===== src/rtl/seg_scan.sv =====
// Multiplexed seven-segment scanner with a double-buffered display value.
// A load writes the shadow register; the shadow is committed to the display
// register only at a frame boundary, so a frame never shows mixed values.
module seg_scan #(
    parameter int N_DIGITS    = 4,
    parameter int SCAN_DIV    = 1000,
    parameter int ACTIVE_LOW  = 1,
    parameter int LZ_SUPPRESS = 0
) (
    input  logic                    i_clk,
    input  logic                    i_rst,
    input  logic                    i_load,
    input  logic [4*N_DIGITS-1:0]   i_value,
    input  logic                    i_minus,
    input  logic [N_DIGITS-1:0]     i_dp,
    output logic [7:0]              o_seg,
    output logic [N_DIGITS-1:0]     o_an,
    output logic                    o_frame
);

    localparam int CW = $clog2(SCAN_DIV);
    localparam int IW = (N_DIGITS > 1) ? $clog2(N_DIGITS) : 1;

    localparam logic [CW-1:0]       CNT_LAST = CW'(SCAN_DIV - 1);
    localparam logic [IW-1:0]       IDX_LAST = IW'(N_DIGITS - 1);
    localparam logic [7:0]          SEG_OFF  = (ACTIVE_LOW != 0) ? '1 : '0;
    localparam logic [N_DIGITS-1:0] AN_OFF   = (ACTIVE_LOW != 0) ? '1 : '0;
    localparam logic [6:0]          G_MINUS  = 7'b0000001;

    logic [CW-1:0]          cnt;
    logic [IW-1:0]          idx;

    logic [4*N_DIGITS-1:0]  sh_value;
    logic                   sh_minus;
    logic [N_DIGITS-1:0]    sh_dp;
    logic                   pending;

    logic [4*N_DIGITS-1:0]  dis_value;
    logic                   dis_minus;
    logic [N_DIGITS-1:0]    dis_dp;

    logic                   terminal;
    logic                   boundary;

    logic [N_DIGITS-1:0]    zero_run;
    logic [3:0]             cur_nib;
    logic                   cur_dp;
    logic                   cur_blank;
    logic [6:0]             cur_glyph;
    logic [7:0]             seg_hi;
    logic [N_DIGITS-1:0]    an_hi;

    // Active-high a..g pattern for a hex nibble.
    function automatic logic [6:0] glyph(input logic [3:0] n);
        logic [6:0] g;
        case (n)
            4'h0: g = 7'b1111110;
            4'h1: g = 7'b0110000;
            4'h2: g = 7'b1101101;
            4'h3: g = 7'b1111001;
            4'h4: g = 7'b0110011;
            4'h5: g = 7'b1011011;
            4'h6: g = 7'b1011111;
            4'h7: g = 7'b1110000;
            4'h8: g = 7'b1111111;
            4'h9: g = 7'b1111011;
            4'hA: g = 7'b1110111;
            4'hB: g = 7'b0011111;
            4'hC: g = 7'b1001110;
            4'hD: g = 7'b0111101;
            4'hE: g = 7'b1001111;
            default: g = 7'b1000111;
        endcase
        return g;
    endfunction

    assign terminal = (cnt == CNT_LAST);
    assign boundary = terminal && (idx == IDX_LAST);

    // Leading-zero detection: digit k is in a zero run when every nibble from k
    // upward is zero; with minus set the top digit is ignored since it shows '-'.
    always_comb begin
        zero_run = '0;
        for (int unsigned k = 0; k < N_DIGITS; k++) begin
            logic acc;
            acc = 1'b1;
            for (int unsigned j = 0; j < N_DIGITS; j++) begin
                if (j >= k && !(dis_minus && j == N_DIGITS - 1) &&
                    dis_value[4*j +: 4] != 4'd0)
                    acc = 1'b0;
            end
            zero_run[k] = acc;
        end
    end

    // Select the current digit's glyph, dp and anode from the display register.
    always_comb begin
        cur_nib   = '0;
        cur_dp    = 1'b0;
        cur_blank = 1'b0;
        an_hi     = '0;
        for (int unsigned k = 0; k < N_DIGITS; k++) begin
            if (idx == IW'(k)) begin
                cur_nib   = dis_value[4*k +: 4];
                cur_dp    = dis_dp[k];
                cur_blank = (LZ_SUPPRESS != 0) && (k != 0) && zero_run[k];
                if (cnt != '0)
                    an_hi[k] = 1'b1;
            end
        end
        if (dis_minus && idx == IDX_LAST)
            cur_glyph = G_MINUS;
        else if (cur_blank)
            cur_glyph = '0;
        else
            cur_glyph = glyph(cur_nib);
        seg_hi = {cur_glyph, cur_dp};
    end

    // Scan counters, shadow capture and frame-boundary commit.
    always_ff @(posedge i_clk or posedge i_rst) begin
        if (i_rst) begin
            cnt       <= '0;
            idx       <= '0;
            sh_value  <= '0;
            sh_minus  <= 1'b0;
            sh_dp     <= '0;
            pending   <= 1'b0;
            dis_value <= '0;
            dis_minus <= 1'b0;
            dis_dp    <= '0;
        end else begin
            if (terminal) begin
                cnt <= '0;
                idx <= (idx == IDX_LAST) ? '0 : idx + IW'(1);
            end else begin
                cnt <= cnt + CW'(1);
            end
            // Commit reads the pre-load shadow; a coincident load re-arms pending
            // because its assignment comes last.
            if (boundary && pending) begin
                dis_value <= sh_value;
                dis_minus <= sh_minus;
                dis_dp    <= sh_dp;
                pending   <= 1'b0;
            end
            if (i_load) begin
                sh_value <= i_value;
                sh_minus <= i_minus;
                sh_dp    <= i_dp;
                pending  <= 1'b1;
            end
        end
    end

    // Registered outputs with polarity applied; XOR with the off level inverts.
    always_ff @(posedge i_clk or posedge i_rst) begin
        if (i_rst) begin
            o_seg   <= SEG_OFF;
            o_an    <= AN_OFF;
            o_frame <= 1'b0;
        end else begin
            o_seg   <= seg_hi ^ SEG_OFF;
            o_an    <= an_hi ^ AN_OFF;
            o_frame <= boundary;
        end
    end

endmodule


===== config.mk =====
export PLATFORM = ihp-sg13g2
export DESIGN_NAME = seg_scan
export DESIGN_NICKNAME = d
export VERILOG_FILES = /design/src/rtl/seg_scan.sv
export SDC_FILE = /design/constraint.sdc
export NUM_CORES = 1
export LEC_CHECK = 0
export BUFFER_PORTS_ARGS = -buffer_cell sg13g2_buf_4
export CAP_MARGIN = 10
export CORE_MARGIN = 25
export CORE_UTILIZATION = 55
export DETAILED_ROUTE_END_ITERATION = 8
export GPL_ROUTABILITY_DRIVEN = 0
export PLACE_DENSITY = 0.79
export SYNTH_ARGS = -nofsm -noshare
export SYNTH_HDL_FRONTEND = slang
export SYNTH_SLANG_ARGS = --single-unit

===== constraint.sdc =====
create_clock -name i_clk -period 3.2 [get_ports i_clk]
set_clock_uncertainty 0.1 [all_clocks]
set_input_delay 0.48 -clock i_clk [delete_from_list [all_inputs] [get_ports i_clk]]
set_output_delay 0.48 -clock i_clk [all_outputs]
set_load 0.1 [all_outputs]

* Yosys cells after proc, flatten, opt, wreduce, memory -nomap -nowiden
Memory sizes are Yosys's and may differ from the RTL's.
Cells that the tools add are included.
** Operators by class
- Reductions and logical operators :: 6
- Bitwise logic cells :: 2
- Add/sub/neg operators :: 2
- Equal/unequal tests :: 4
- Muxes and demuxes :: 18
** Operator list (count)
- $mux W4 :: 4
- $mux W1 :: 11
- $add A10 B1 Y10 const B :: 1
- $eq A10 B10 Y1 const B :: 1
- $mux W10 :: 1
- $reduce_bool A10 Y1 :: 1
- $not A8 Y8 :: 1
- $mux W7 :: 1
- $eq A2 B2 Y1 const B :: 2
- $not A4 Y4 :: 1
- $logic_and A1 B1 Y1 :: 3
- $add A2 B1 Y2 const B :: 1
- $eq A2 B1 Y1 const B :: 1
- $logic_not A2 Y1 :: 1
- $mux W2 :: 1
- $reduce_bool A2 Y1 :: 1
** Storage, ports and cells
- Register bits :: 68
- Memory bits (read-only) :: 112
- Bits of input ports :: 24
- Memories kept :: 1
** Memories
- (no name shown) :: depth 16, width 7, rd ports 1, clocked after Yosys merged registers in 0, write ports 0, line 56 : case (n)

* Depth between registers and ports, before layout
Gate-level depths: netlist of the first run.
An unclocked memory read counts as a cell.
- Word-level depth :: 8
- Gate-level depth with buffers :: 8
- Depth with buffers taken out :: 4

* Least setup slack after synthesis of the first run
OpenSTA, ideal clock, no wires.
- Path type :: register to register
- Start :: register cnt[0]
- End :: register dis_minus
- Clock period less this slack :: 1.370 ns
- Path slack :: 1.830 ns
- Data arrival time :: 1.148 ns
- Stages on the path, launching flop included :: 9
- Setup time :: 0.122 ns
- Path buffers :: 4
- Cell sequence :: dfrbpq_1 > and3_1 > buf_8 > and4_1 > buf_8 > and4_1 > buf_8 > buf_16 > mux2_1
** On the way
- Word-level cells in the longest chain between the ends :: 3
** Ends and longest elaborated chain
- start: declaration :: line 30 : logic [CW-1:0] cnt;
- start signal: assignment :: line 137 : cnt <= cnt + CW'(1);
- $eq A10 B10 Y1 :: line 77 : assign terminal = (cnt == CNT_LAST);
- $logic_and A1 B1 Y1 :: line 78 : assign boundary = terminal && (idx == IDX_LAST);
- $logic_and A1 B1 Y1 :: line 141 : if (boundary && pending) begin
- end signal: assignment :: line 143 : dis_minus <= sh_minus;
- end: declaration :: line 39 : logic dis_minus;
Every way passes these cells.
A chain may end at the register's enable or synchronous reset.

* Worst setup path after layout of the first run
- Start :: register idx[1]
- End :: register o_seg[6]
** On the way
- Word-level cells in the longest chain between the ends :: 8
- Elaborated cells between the ends (all ways) :: 12
** Ends and longest elaborated chain
- start: declaration :: line 31 : logic [IW-1:0] idx;
- start signal: assignment :: line 135 : idx <= (idx == IDX_LAST) ? '0 : idx + IW'(1);
- $logic_not A2 Y1 :: line 103 : if (idx == IW'(k)) begin
- $mux W4 (4 in series) :: line 103
- $mem_v2 Z16 W7
- $mux W7 * :: line 111 : if (dis_minus && idx == IDX_LAST)
- $not A8 Y8 (no source line) *
- end signal: assignment :: line 163 : o_seg <= seg_hi ^ SEG_OFF;
- end: declaration :: line 16 : output logic [7:0] o_seg,
Every way passes the cells marked *; elsewhere a longest branch is shown, timed or not.

==> results by stage, run 1 <==
Outcome:
- The run finished, with violations left.
- The checks that failed: max-fanout violations.

Timing:
- In the final timing run, aggregate negative setup slack is 0 ns.
- The share of the clock period used by the worst path is 51.5%.
- Setup violations remaining at the end of the flow were counted as 0.
- The count of final max-slew check failures was 0.
- The shortest period the worst path allows is 1.65 ns.
- The transition time at the pin with the least slew margin is 0.247 ns.
- Based on the critical path, the design can be clocked at up to 607 MHz.
- The max-fanout violation count is 1.
- Setup repair after global routing left no endpoint under its margin.
- Measured against its own limit, the worst slew margin works out to 90.1%.
- The final hold violation count is 0.
- The post-route worst hold slack is 0.193 ns.

Synthesis:
- Sorting the synthesized cells by how often they occur yields 68 x sg13g2_dfrbpq_1, 43 x sg13g2_mux2_1, 19 x sg13g2_inv_1.
- The prevailing post-synth register cell is sg13g2_dfrbpq_1.
- The share of the Yosys chip area taken by registers is 60.9%.
- In this run, distinct cell masters in the synthesized netlist total 25.
- The share of synthesized area in the top cell type comes to 60.9%.
- By area the synthesized netlist is led by sg13g2_dfrbpq_1 61%, sg13g2_mux2_1 14%, sg13g2_mux4_1 3.5%, sg13g2_buf_16 2.5%, sg13g2_inv_1 1.9%.
- The number of instances in the synthesized netlist is 223.
- The number of warnings printed during yosys synthesis is 1.
- The synthesized netlist net count is 247.
- Averaged over all synthesized cells, the footprint is 24.5 um^2.
- sg13g2_dfrbpq_1 takes more of the synthesized area than any other cell.
- The number of flip-flops and latches in the synthesized netlist is 68.
- Summing every instance area after synthesis gives 5470 um^2.
- The most common cell in the synthesized netlist is sg13g2_dfrbpq_1.

Floorplan:
- In this run the standard cell core region covers 9340 um^2.
- The initialized floorplan defines 25 standard-cell rows.
- 37 I/O pins were placed.
- The die area is 22400 um^2.
- The floorplan die width is 150 um.
- The effective utilization at floorplan is 58.5%.
- The die is 150 um tall.
- The number of well-tap cells placed is 0.

Min path:
- The classification of the worst-slack hold path is flop to flop.
- The hold path startpoint is cnt[2].
- The terminating pin of the worst hold path is cnt[2].
- Counting instances, the worst hold path has a depth of 1.

Run:
- The number of maximum-capacitance constraint violations is 0.

Setup path:
- The slowest stage of the critical path belongs to the cell sg13g2_mux4_1.
- Along the worst path, the maximum fanout reaches 7.
- The critical path endpoint category is a flop.
- The startpoint type of the worst setup path is a flop.
- The biggest cell delay along the critical path is 0.33 ns.
- The capturing point of the worst reg2reg path is o_seg[6].
- The depth of the worst register-to-register path is 6.
- The worst reg-to-reg setup slack is 1.55 ns.
- The start of the worst register-to-register path is idx[1].
- In this design, the largest share of critical-path delay is due to buffers and inverters.
- The number of buffers and inverters on the critical path is 2.
- In this design, the critical path's most frequently occurring cell is sg13g2_buf_1.
- The signal on the critical path passes through buf_1 -> mux4_1 -> buf_1 -> nor2_1 -> xnor2_1 -> a221oi_1.
- The worst endpoint required time is 3.28 ns.
- The arrival time of the worst setup path is 1.73 ns.
- The critical path start-end classification is flop to flop.

Pwr:
- The internal power consumption is 1.57 mW.
- The peak ir drop on the vdd network is 2.80 mV.
- The clock network accounts for 33.6% of the total power.
- The power dissipated by switching net loads is 0.256 mW.
- The part of the total power dissipated in combinational logic is 2.7%.
- The switching share of power is 14.0%.
- The power consumption is 1.83 mW.
- The power density normalized to cell area is 288 nW/um^2.
- Summed over all cells, the static leakage comes to 230 nW.
- The power share of the sequential group is 63.6%.

Global routing:
- Entering global routing, the biggest net connects 17 pins.
- The global route total overflow is 0.
- The number of global-route vias before repair came to 1876.
- The first global-routing pass estimated 12200 um of wire.
- The number of antenna violations at the first check in global routing came to 0.
- The global router's overall resource usage is 5.09%.

Placed design:
- After legalization and detailed placement, the total HPWL measured 5900 um.
- The number of I/O port buffers is 36.
- Summing all placed instances gives a cell area of 5890 um^2.

Cells and area:
- The multi-input combinational cell area is 1760 um^2.
- The sequential cell area is 3330 um^2.
- The net count of the finished layout is 312.
- Summing all non-filler instances in the final layout gives an area of 6340 um^2.
- The repair_antennas step left the layout with diodes totalling 0.
- From synthesis to final layout, the design area changed by 16.0%.
- The proportion of layout cells with a drive suffix above 1 is 18.1%.
- Once layout is complete, the utilization of the core stands at 67.9%.
- The layout has 427 filler cells.

Clocking:
- The depth of the CTS H-tree is 4.
- The clock root buffer is sg13g2_buf_4.
- The number of clock sinks is 68.
- Counting the buffers created by CTS gives 17.
- The cts-stage hold buffer count is 0.
- The count of cells resized by post-cts repair is 0.
- After clock tree synthesis, the clock-pin slew on the worst setup and hold paths is 0.03 ns.
- Clock latency on the worst-skew pair, taken at its later pin, is 0.33 ns.
- TritonCTS built the clock tree.
- The setup fix buffers added after clock tree synthesis is 0.
- The number of buffers on the longest clock path is 2.

Drt:
- The count of nets left with antenna violations once routing finished came out at 0.
- The first-pass iteration count of the detailed router is 4.
- The detail-routed net length per standard cell is 26.0 um.
- The ratio of routed vias to standard cells is 5.94.
- After detailed routing, the number of remaining DRC violations is 0.
- The total via count after detailed routing is 1769.
- For this block, the initial DRC count from the detailed router was 65.
- Summed over all layers, the routed wires come to 7740 um.
layer usage:
layer / track usage [%] / wire length (um) / vias to the layer above
Metal5: 0 / 1 / -
Metal4: 0 / 157 / 2
Metal3: 8.48 / 3580 / 25
Metal2: 12.3 / 4000 / 780
Metal1: - / - / 962
logic make-up after synthesis:
kind of cell | count (synthesis) | synth area share [%]
flops | 68 | 60.9
simple gates | 50 | 8.59
mux | 48 | 17.7
buf+inv | 32 | 6.90
xor+xnor | 13 | 3.45
compound gates | 12 | 2.42
per-stage QoR:
| stage | std cells | setup slack (ns) |
|---|---|---|
| final | 298 | 1.55 |
| after global routing | 298 | 1.43 |
| after CTS | 298 | 1.57 |
| after detailed placement | 269 | 1.58 |
| after global placement | 269 | 1.65 |
| after floorplan | 223 | 1.22 |
flip-flops by register name, summed over array words and instances (netlist names):
register   cells
dis_value     16
sh_value      16
cnt           10
o_seg          8
dis_dp         4
o_an           4
sh_dp          4
idx            2
dis_minus      1
o_frame        1
pending        1
sh_minus       1
layout by cell type (no fill, tap or decap), drive strengths merged, types with 6 or more instances in the layout:
| master | instances |
|---|---|
| mux2 | 43 |
| xnor2 | 7 |
| nand2 | 7 |
| xor2 | 6 |
| o21ai | 6 |
| buf | 76 |
| nor2b | 6 |
| inv | 31 |
| nor2 | 12 |
| dfrbpq | 68 |
area by class of cell:
type	instances	share of cell area [%]
multi-input cells	123	27.8
flip-flops and latches	68	52.5
clock inverters	12	1.03
clock buffers	17	6.18
repair buffers	59	10.9
inverters	19	1.63
power groups by stage:
stage,registers (mW),clock network [mW],logic [mW]
floorplan,1.17,0,0.0274
global placement,1.17,0,0.0486
detailed placement,1.17,0,0.0496
CTS,1.16,0.626,0.0500
global route,1.16,0.663,0.0536
finish,1.16,0.615,0.0495
worst max-delay path by stage:
stage,start,to,slack (ns),cells after the start
6_report,idx[1],o_seg[6],1.55,6
5_1_grt,idx[1],o_seg[6],1.43,6
4_1_cts,idx[1],o_seg[6],1.57,6
3_5_place_dp,idx[1],o_seg[6],1.58,6
3_3_place_gp,i_rst,dis_value[9],1.65,5
2_1_floorplan,i_rst,cnt[0],1.22,1
Power figures use the tool's default switching activity.
==> run 2, diff against run 1 <==
--- a/config.mk
+++ b/config.mk
@@ -8,10 +8,10 @@
 export BUFFER_PORTS_ARGS = -buffer_cell sg13g2_buf_4
 export CAP_MARGIN = 10
 export CORE_MARGIN = 25
-export CORE_UTILIZATION = 55
+export CORE_UTILIZATION = 52
 export DETAILED_ROUTE_END_ITERATION = 8
 export GPL_ROUTABILITY_DRIVEN = 0
-export PLACE_DENSITY = 0.79
+export PLACE_DENSITY = 0.78
 export SYNTH_ARGS = -nofsm -noshare
 export SYNTH_HDL_FRONTEND = slang
 export SYNTH_SLANG_ARGS = --single-unit
==> constraint.sdc (replaced) <==
create_clock -name i_clk -period 1.4 [get_ports i_clk]
set_clock_uncertainty 0.1 [all_clocks]
set_input_delay 0.21 -clock i_clk [delete_from_list [all_inputs] [get_ports i_clk]]
set_output_delay 0.21 -clock i_clk [all_outputs]
set_load 0.1 [all_outputs]
==> run 2 against run 1 <==
Net effect:
- the flow still finishes with violations (max-fanout violations)
- first-iteration DRC count rose to 2.6 times the previous value
- via count is 7.7% higher
- hold slack worse by 0.053 ns
- die area rose by 3.8%
- global-route usage is 0.13 points higher
- register-to-register slack got worse by 1.5 ns
- final cell count rose by 11%
- worst setup slack worse by 1.5 ns
- count of clock-buffer cells in the layout stayed put
- routed wire length grew 5.7%
- non-clock buffer count is 34 higher
- combinational power increased to 3.4 times the previous value
==> results by stage, run 2 (same netlist as run 1, synthesis figures left out) <==
Outcome:
- The flow ran to the end, but the final reports show violations.
- The checks that failed: max-fanout violations.

Pwr:
- The part of the total power dissipated in combinational logic is 3.9%.
- The internal power consumption is 3.63 mW.
- The power share of the sequential group is 62.7%.
- In this run the static leakage power is 260 nW.
- VDD sags by at most 4.87 mV.
- The power dissipated by switching net loads is 0.604 mW.
- The switching share of power is 14.2%.
- The power share of the clock group is 33.4%.
- The design draws 4.24 mW.
- The power density normalized to cell area is 618 nW/um^2.

Global routing:
- Entering global routing, the biggest net connects 17 pins.
- For this run, the total global-route usage over all layers was measured as 5.22%.
- The first global-routing pass estimated 13300 um of wire.
- The global route total overflow is 0.
- The number of global-route vias before repair was 2030.
- The number of antenna violations at the first check in global routing was 0.

Placed design:
- Before CTS, the worst setup slack after placement is 0.0672 ns.
- The HPWL after detailed placement is 5770 um.
- During placement, the flow inserted port buffers numbering 36.
- The placed instances occupy a cell area of 6000 um^2.
- The number of instances in the placed design is 279.

Cells and area:
- The commonest non-fill, non-tap cell in the layout is sg13g2_dfrbpq_1.
- After routing the design area is 6850 um^2.
- 0 antenna diodes ended up in the layout.
- The sequential cell area is 3330 um^2.
- The largest registers in the layout are dis_value (16), sh_value (16), cnt (10).
- For this run, the number of standard cells in the final layout without fillers is 332.
- From synthesis to final layout, the design area changed by 25.3%.
- Cells with a size suffix above 1 make up 19.0% of the layout.
- The filler cells instantiated in the layout total 407.
- The number of nets in the layout is 346.
- In the layout the commonest cells are 67 x sg13g2_dfrbpq_1, 43 x sg13g2_mux2_1, 37 x sg13g2_buf_4, 30 x sg13g2_inv_1, 27 x sg13g2_buf_1.
- The multi-input combinational cells in the finished layout cover a total of 1760 um^2.

Drt:
- The first detailed-routing pass ran for 4 iterations.
- The number of DRC violations after detailed-routing iteration 0 is 171.
- The post-route DRC violation count is 0.
- The total via count after detailed routing is 1905.
- The ratio of routed vias to standard cells is 5.74.
- The final wirelength is 8180 um.
- The detail-routed net length per standard cell is 24.6 um.
- The count of nets left with antenna violations once routing finished came out at 0.

Clocking:
- Clock tree synthesis selected as its root buffer the cell sg13g2_buf_4.
- The clock insertion delay at the later pin of the skew report is 0.33 ns.
- Clock tree synthesis found a total of 68 sinks.
- Clock-pin slew was measured on the worst setup and hold paths at 0.03 ns.
- TritonCTS built the clock tree.
- In this run, CTS created clock tree buffers numbering 17.
- The depth of the CTS H-tree is 4.
- Counting along the longest clock path gives a buffer depth of 2.
- The setup fix buffers added after clock tree synthesis is 0.

Timing:
- The peak clock frequency supported by timing is 764 MHz.
- Setup repair after global routing left no endpoint under its margin.
- The max-fanout violation count was 1.
- The smallest setup slack after layout is 0.0919 ns.
- The worst pin sits at a relative slew slack of 89.9%.
- The final critical path takes up 93.4% of the cycle.
- The sum of negative setup slack is 0 ns.
- The final hold violation count came to 0.
- For the pin with the worst max-slew slack, the measured transition is 0.253 ns.
- The count of final max-slew check failures was 0.
- The shortest period the worst path allows is 1.31 ns.
- The setup-violating endpoint count in the final report is 0.

Run:
- The tool flagged a number of max-cap violations equal to 0.

Setup path:
- The largest fanout on the critical path is 5.
- Data on the critical path is required at its endpoint by 1.51 ns.
- The critical path endpoint category is a flop.
- Walking the worst path, the cells encountered are and2_1 -> and4_1 -> and4_2 -> buf_1 -> mux2_1.
- The setup path with the least slack is of type flop to flop.
- STA classifies the critical path startpoint as a flop.
- The cell with the largest stage delay on the worst path is sg13g2_and4_2.
- The arrival time of the worst setup path is 1.42 ns.
- On the worst path, the slowest cell contributes a delay of 0.26 ns.

Min path:
- The classification of the worst-slack hold path is input pin to async pin.

Floorplan:
- Row generation in the floorplan step produced 26 rows.
- 37 I/O pins were placed.
- The floorplan die width is 153 um.
- The region available for standard cell placement spans 10000 um^2.
- Once the floorplan was initialized, standard cells occupied 54.7% of the core.
- The die covers 23300 um^2.
- The overall die height is 153 um.
- The flow inserted 0 tap cells.
-- run 2: layer usage --
layer	GRT usage (%)	up-vias	wire length [um]
Metal5	0	-	0
Metal4	0.0384	0	118
Metal1	-	1037	-
Metal3	8.51	30	3700
Metal2	12.8	838	4350
-- run 2: worst paths after layout --
check / start / endpoint / slack [ns] / depth (start not counted)
worst max-delay path: cnt[7] / dis_value[3] / 0.09 / 5
worst min-delay path: i_rst / dis_value[6] / 0.14 / 3
worst max register to register: cnt[7] / dis_value[3] / 0.09 / 5
worst min register to register: cnt[2] / cnt[2] / 0.20 / 1
max in group asynchronous: i_rst / dis_value[14] / 0.77 / 4
min in group i_clk: i_load / sh_value[3] / 0.14 / 3
-- run 2: area by class of cell --
cell class | count | share of cell area, %
clock buffers | 17 | 5.72
clock inverters | 12 | 0.953
inverters | 19 | 1.54
multi-input cells | 123 | 25.7
flip-flops and latches | 68 | 48.6
repair buffers | 93 | 17.4
-- run 2: what timing repair did --
action | CTS | global route
gates resized for setup | 0 | 2
endpoints found under the setup margin | 0 | 9
hold endpoints to repair | 21 | 0
hold buffers | 24 | 0
-- run 2: power groups by stage --
stage | sequential (mW) | combinational, mW | clock, mW
floorplan | 2.67 | 0.0626 | 0
finish | 2.66 | 0.166 | 1.41
global route | 2.66 | 0.179 | 1.53
detailed placement | 2.68 | 0.117 | 0
global placement | 2.68 | 0.114 | 0
CTS | 2.66 | 0.163 | 1.44
-- run 2: critical path: cells and delay by family (launching register included) --
| family | cells | cell delay, ns |
|---|---|---|
| mux | 1 | 0.17 |
| simple gates | 3 | 0.58 |
| flops | 1 | 0.22 |
| buf+inv | 1 | 0.13 |
-- run 2: metrics by stage --
step	util, %	hold WS [ns]
floorplan	-	0.168
global placement	60.0	0.186
detailed placement	60.0	0.185
CTS	68.5	0.120
global route	68.5	0.124
finish	68.5	0.140
==> run 3, diff against run 2 <==
--- a/config.mk
+++ b/config.mk
@@ -7,7 +7,7 @@
 export LEC_CHECK = 0
 export BUFFER_PORTS_ARGS = -buffer_cell sg13g2_buf_4
 export CAP_MARGIN = 10
-export CORE_MARGIN = 25
+export CORE_MARGIN = 20
 export CORE_UTILIZATION = 52
 export DETAILED_ROUTE_END_ITERATION = 8
 export GPL_ROUTABILITY_DRIVEN = 0
==> run 3 against run 2 <==
Net effect:
- the run still ends with max-fanout violations unresolved
- sequential share of layout area rose by 0.43 points
- global-route usage up 0.57 points
- largest power group unchanged
- register-to-register slack worse by 0.06 ns
- die area is 13% lower
- combinational power is 6% lower
- clock power is essentially flat
- non-clock buffer count down 3
- count of clock-buffer cells in the layout is the same
==> results by stage, run 3 (same netlist as run 1, synthesis figures left out) <==
Timing:
- After routing, the total negative slack on setup checks comes to 0 ns.
- The peak clock frequency supported by timing is 734 MHz.
- The post-route worst hold slack is 0.0247 ns.
- The worst path in the final design needs a cycle of 1.36 ns, including I/O delays and setup.
- The transition time at the pin with the least slew margin is 0.224 ns.
- The final hold violation count is 0.
- The count of final max-slew check failures was 0.
- Setup violations remaining at the end of the flow were counted as 0.
- In the post-route analysis, the smallest setup slack over all paths is 0.0369 ns.
- The headroom to the max-slew limit is 91.1%.
- The max-fanout violation count was 1.
- The final critical path takes up 97.4% of the cycle.

Drt:
- The highest metal layer carrying signal wires in the routed design is Metal4.
- The first-pass iteration count of the detailed router is 4.
- Wire segments on Metal4 add up to 70 um in the final route.
- Using the TritonRoute via totals, the vias-per-cell ratio works out to 5.52.
- In the routed design, unresolved DRC markers number 0.
- The number of DRC violations after detailed-routing iteration 0 is 67.
- After detailed routing, the average wire length per cell comes to 24.3 um.
- The wire length on Metal2 is 4480 um.
- The number of antenna-violating nets in the routed design is 0.
- For this block, the routed nets add up to 8000 um of wire.
- The total via count after detailed routing is 1817.
- The total length of routed Metal3 wires is 3450 um.

Global routing:
- Entering global routing, the biggest net connects 17 pins.
- The number of global-route vias before repair is 2020.
- The total overflow left after global routing is 0.
- The number of antenna violations at the first check in global routing is 0.
- The first global-routing pass estimated 12700 um of wire.
- Global routing consumed, over all layers together, 5.78% of the routing resources.

Pwr:
- In this run the static leakage power is 262 nW.
- The peak ir drop on the vdd network is 7.00 mV.
- The power consumption is 4.23 mW.
- In this run the power density over the cells is 623 nW/um^2.

Setup path:
- The setup check on the worst reg-to-reg path leaves a slack of 0.04 ns.
- The critical path goes through and2_1 -> and4_1 -> and4_1 -> buf_1 -> mux2_1.
- The largest fanout on the critical path is 4.
- The arrival time of the worst setup path is 1.48 ns.
- The number of buffers and inverters on the critical path is 1.
- The setup path with the least slack is of type flop to flop.
- The slowest stage of the critical path belongs to the cell sg13g2_and4_1.
- STA classifies the critical path startpoint as a flop.
- The cell occurring most often along the worst timing path is sg13g2_and4_1.
- STA puts the critical path data required time at 1.51 ns.
- The worst setup path is captured at a flop.
- In this design, the stage delay of the slowest critical-path cell is 0.24 ns.
- Grouping stages by cell kind, the critical path spends the most delay in simple AND/OR/NAND/NOR gates.

Run:
- The number of maximum-capacitance constraint violations is 0.

Placed design:
- The HPWL after detailed placement is 5580 um.
- The worst slack at placement is 0.0502 ns.
- The number of instances in the placed design is 278.
- During placement, the flow inserted port buffers numbering 36.
- The placed cell area is 5960 um^2.

Floorplan:
- The number of rows created at floorplan is 26.
- The floorplan die width is 143 um.
- The number of top-level pins is 37.
- After floorplanning, the core was sized to cover 10000 um^2.
- The die area is 20300 um^2.
- The effective utilization at floorplan is 54.4%.
- The overall die height is 143 um.
- The number of well-tap cells placed is 0.

Cells and area:
- The sequential cell area is 3330 um^2.
- The final core utilization is 67.6%.
- Leaving out fill and tap cells, the most frequent cell in the layout is sg13g2_dfrbpq_1.
- The library cells used most frequently in the layout, excluding fill and tap cells, are 68 x sg13g2_dfrbpq_1, 43 x sg13g2_mux2_1, 38 x sg13g2_buf_4, 30 x sg13g2_inv_1, 24 x sg13g2_buf_1.
- After filler insertion, the fill cell instance count of the layout stands at 427.
- The post-route netlist has 19.1% of its cells at a drive strength greater than 1.
- The number of antenna cells inserted is 0.
- The area growth from synthesis to layout is 24.1%.
- The finished layout holds 329 standard cells, fillers aside.
- For this run, the post-layout net count is 343.
- The cell area after layout is 6790 um^2.
- In the final layout, the registers with the most flip-flops are dis_value (16), sh_value (16), cnt (10).
- The multi-input combinational cell area is 1760 um^2.

Clocking:
- The number of clock buffers inserted by TritonCTS is 17.
- After clock tree synthesis, the clock-pin slew on the worst setup and hold paths is 0.03 ns.
- The H-tree generated during clock tree synthesis spans 4 levels.
- CTS placed an instance of sg13g2_buf_4 at the clock tree root.
- The clock insertion delay at the later pin of the skew report is 0.33 ns.
- TritonCTS built the clock tree.
- The clock passes through at most 2 buffers.
- The number of clock sinks is 68.

Outcome:
- The run finished, with violations left.
- The final reports fail on max-fanout violations.

Min path:
- The classification of the worst-slack hold path is input pin to async pin.
run 3: cell count changes in the layout (fill, tap and decap cells not counted):
cell                  change
sg13g2_buf_8              -2
sg13g2_buf_4              +1
sg13g2_buf_2              +3
sg13g2_buf_1              -3
sg13g2_dlygate4sd3_1      -2
sg13g2_and4_2             -1
sg13g2_dfrbpq_2           -1
sg13g2_and4_1             +1
sg13g2_dfrbpq_1           +1
run 3: layout make-up:
class	instances	share of cell area, %
clock buffer	17	5.77
multi-input combinational	123	25.9
clock inverter	12	0.962
timing repair buffer	90	16.7
inverter	19	1.55
sequential	68	49.1
run 3: worst paths after layout:
path	start	end	depth (start not counted)
worst min-delay path	i_rst	dis_dp[2]	2
worst min register to register	cnt[2]	cnt[2]	1
min in group i_clk	cnt[2]	cnt[2]	1
max in group asynchronous	i_rst	sh_value[7]	4
worst max register to register	cnt[7]	dis_minus	5
worst max-delay path	cnt[7]	dis_minus	5
run 3: worst register-to-register path, stage delays in order, from the launching register on:
cell	delay [ns]
sg13g2_dfrbpq_1	0.22
sg13g2_and2_1	0.13
sg13g2_and4_1	0.18
sg13g2_and4_1	0.24
sg13g2_buf_1	0.18
sg13g2_mux2_1	0.20
run 3: routing by layer:
metal	global-route usage, %	up-vias
Metal1	-	1026
Metal4	0	0
Metal2	14.6	773
Metal3	9.22	18
Metal5	0	-
run 3: timing repair:
action / CTS / global route
hold endpoints to repair: 21 / 5
setup endpoints to repair: 0 / 6
gates resized for setup: 0 / 3
hold buffers: 21 / 1
setup buffers: 0 / 0
run 3: power breakdown:
| group | switching [mW] | internal, mW | total [mW] |
|---|---|---|---|
| logic | 0.0505 | 0.106 | 0.156 |
| registers | 0.0221 | 2.63 | 2.66 |
| clock network | 0.533 | 0.886 | 1.42 |
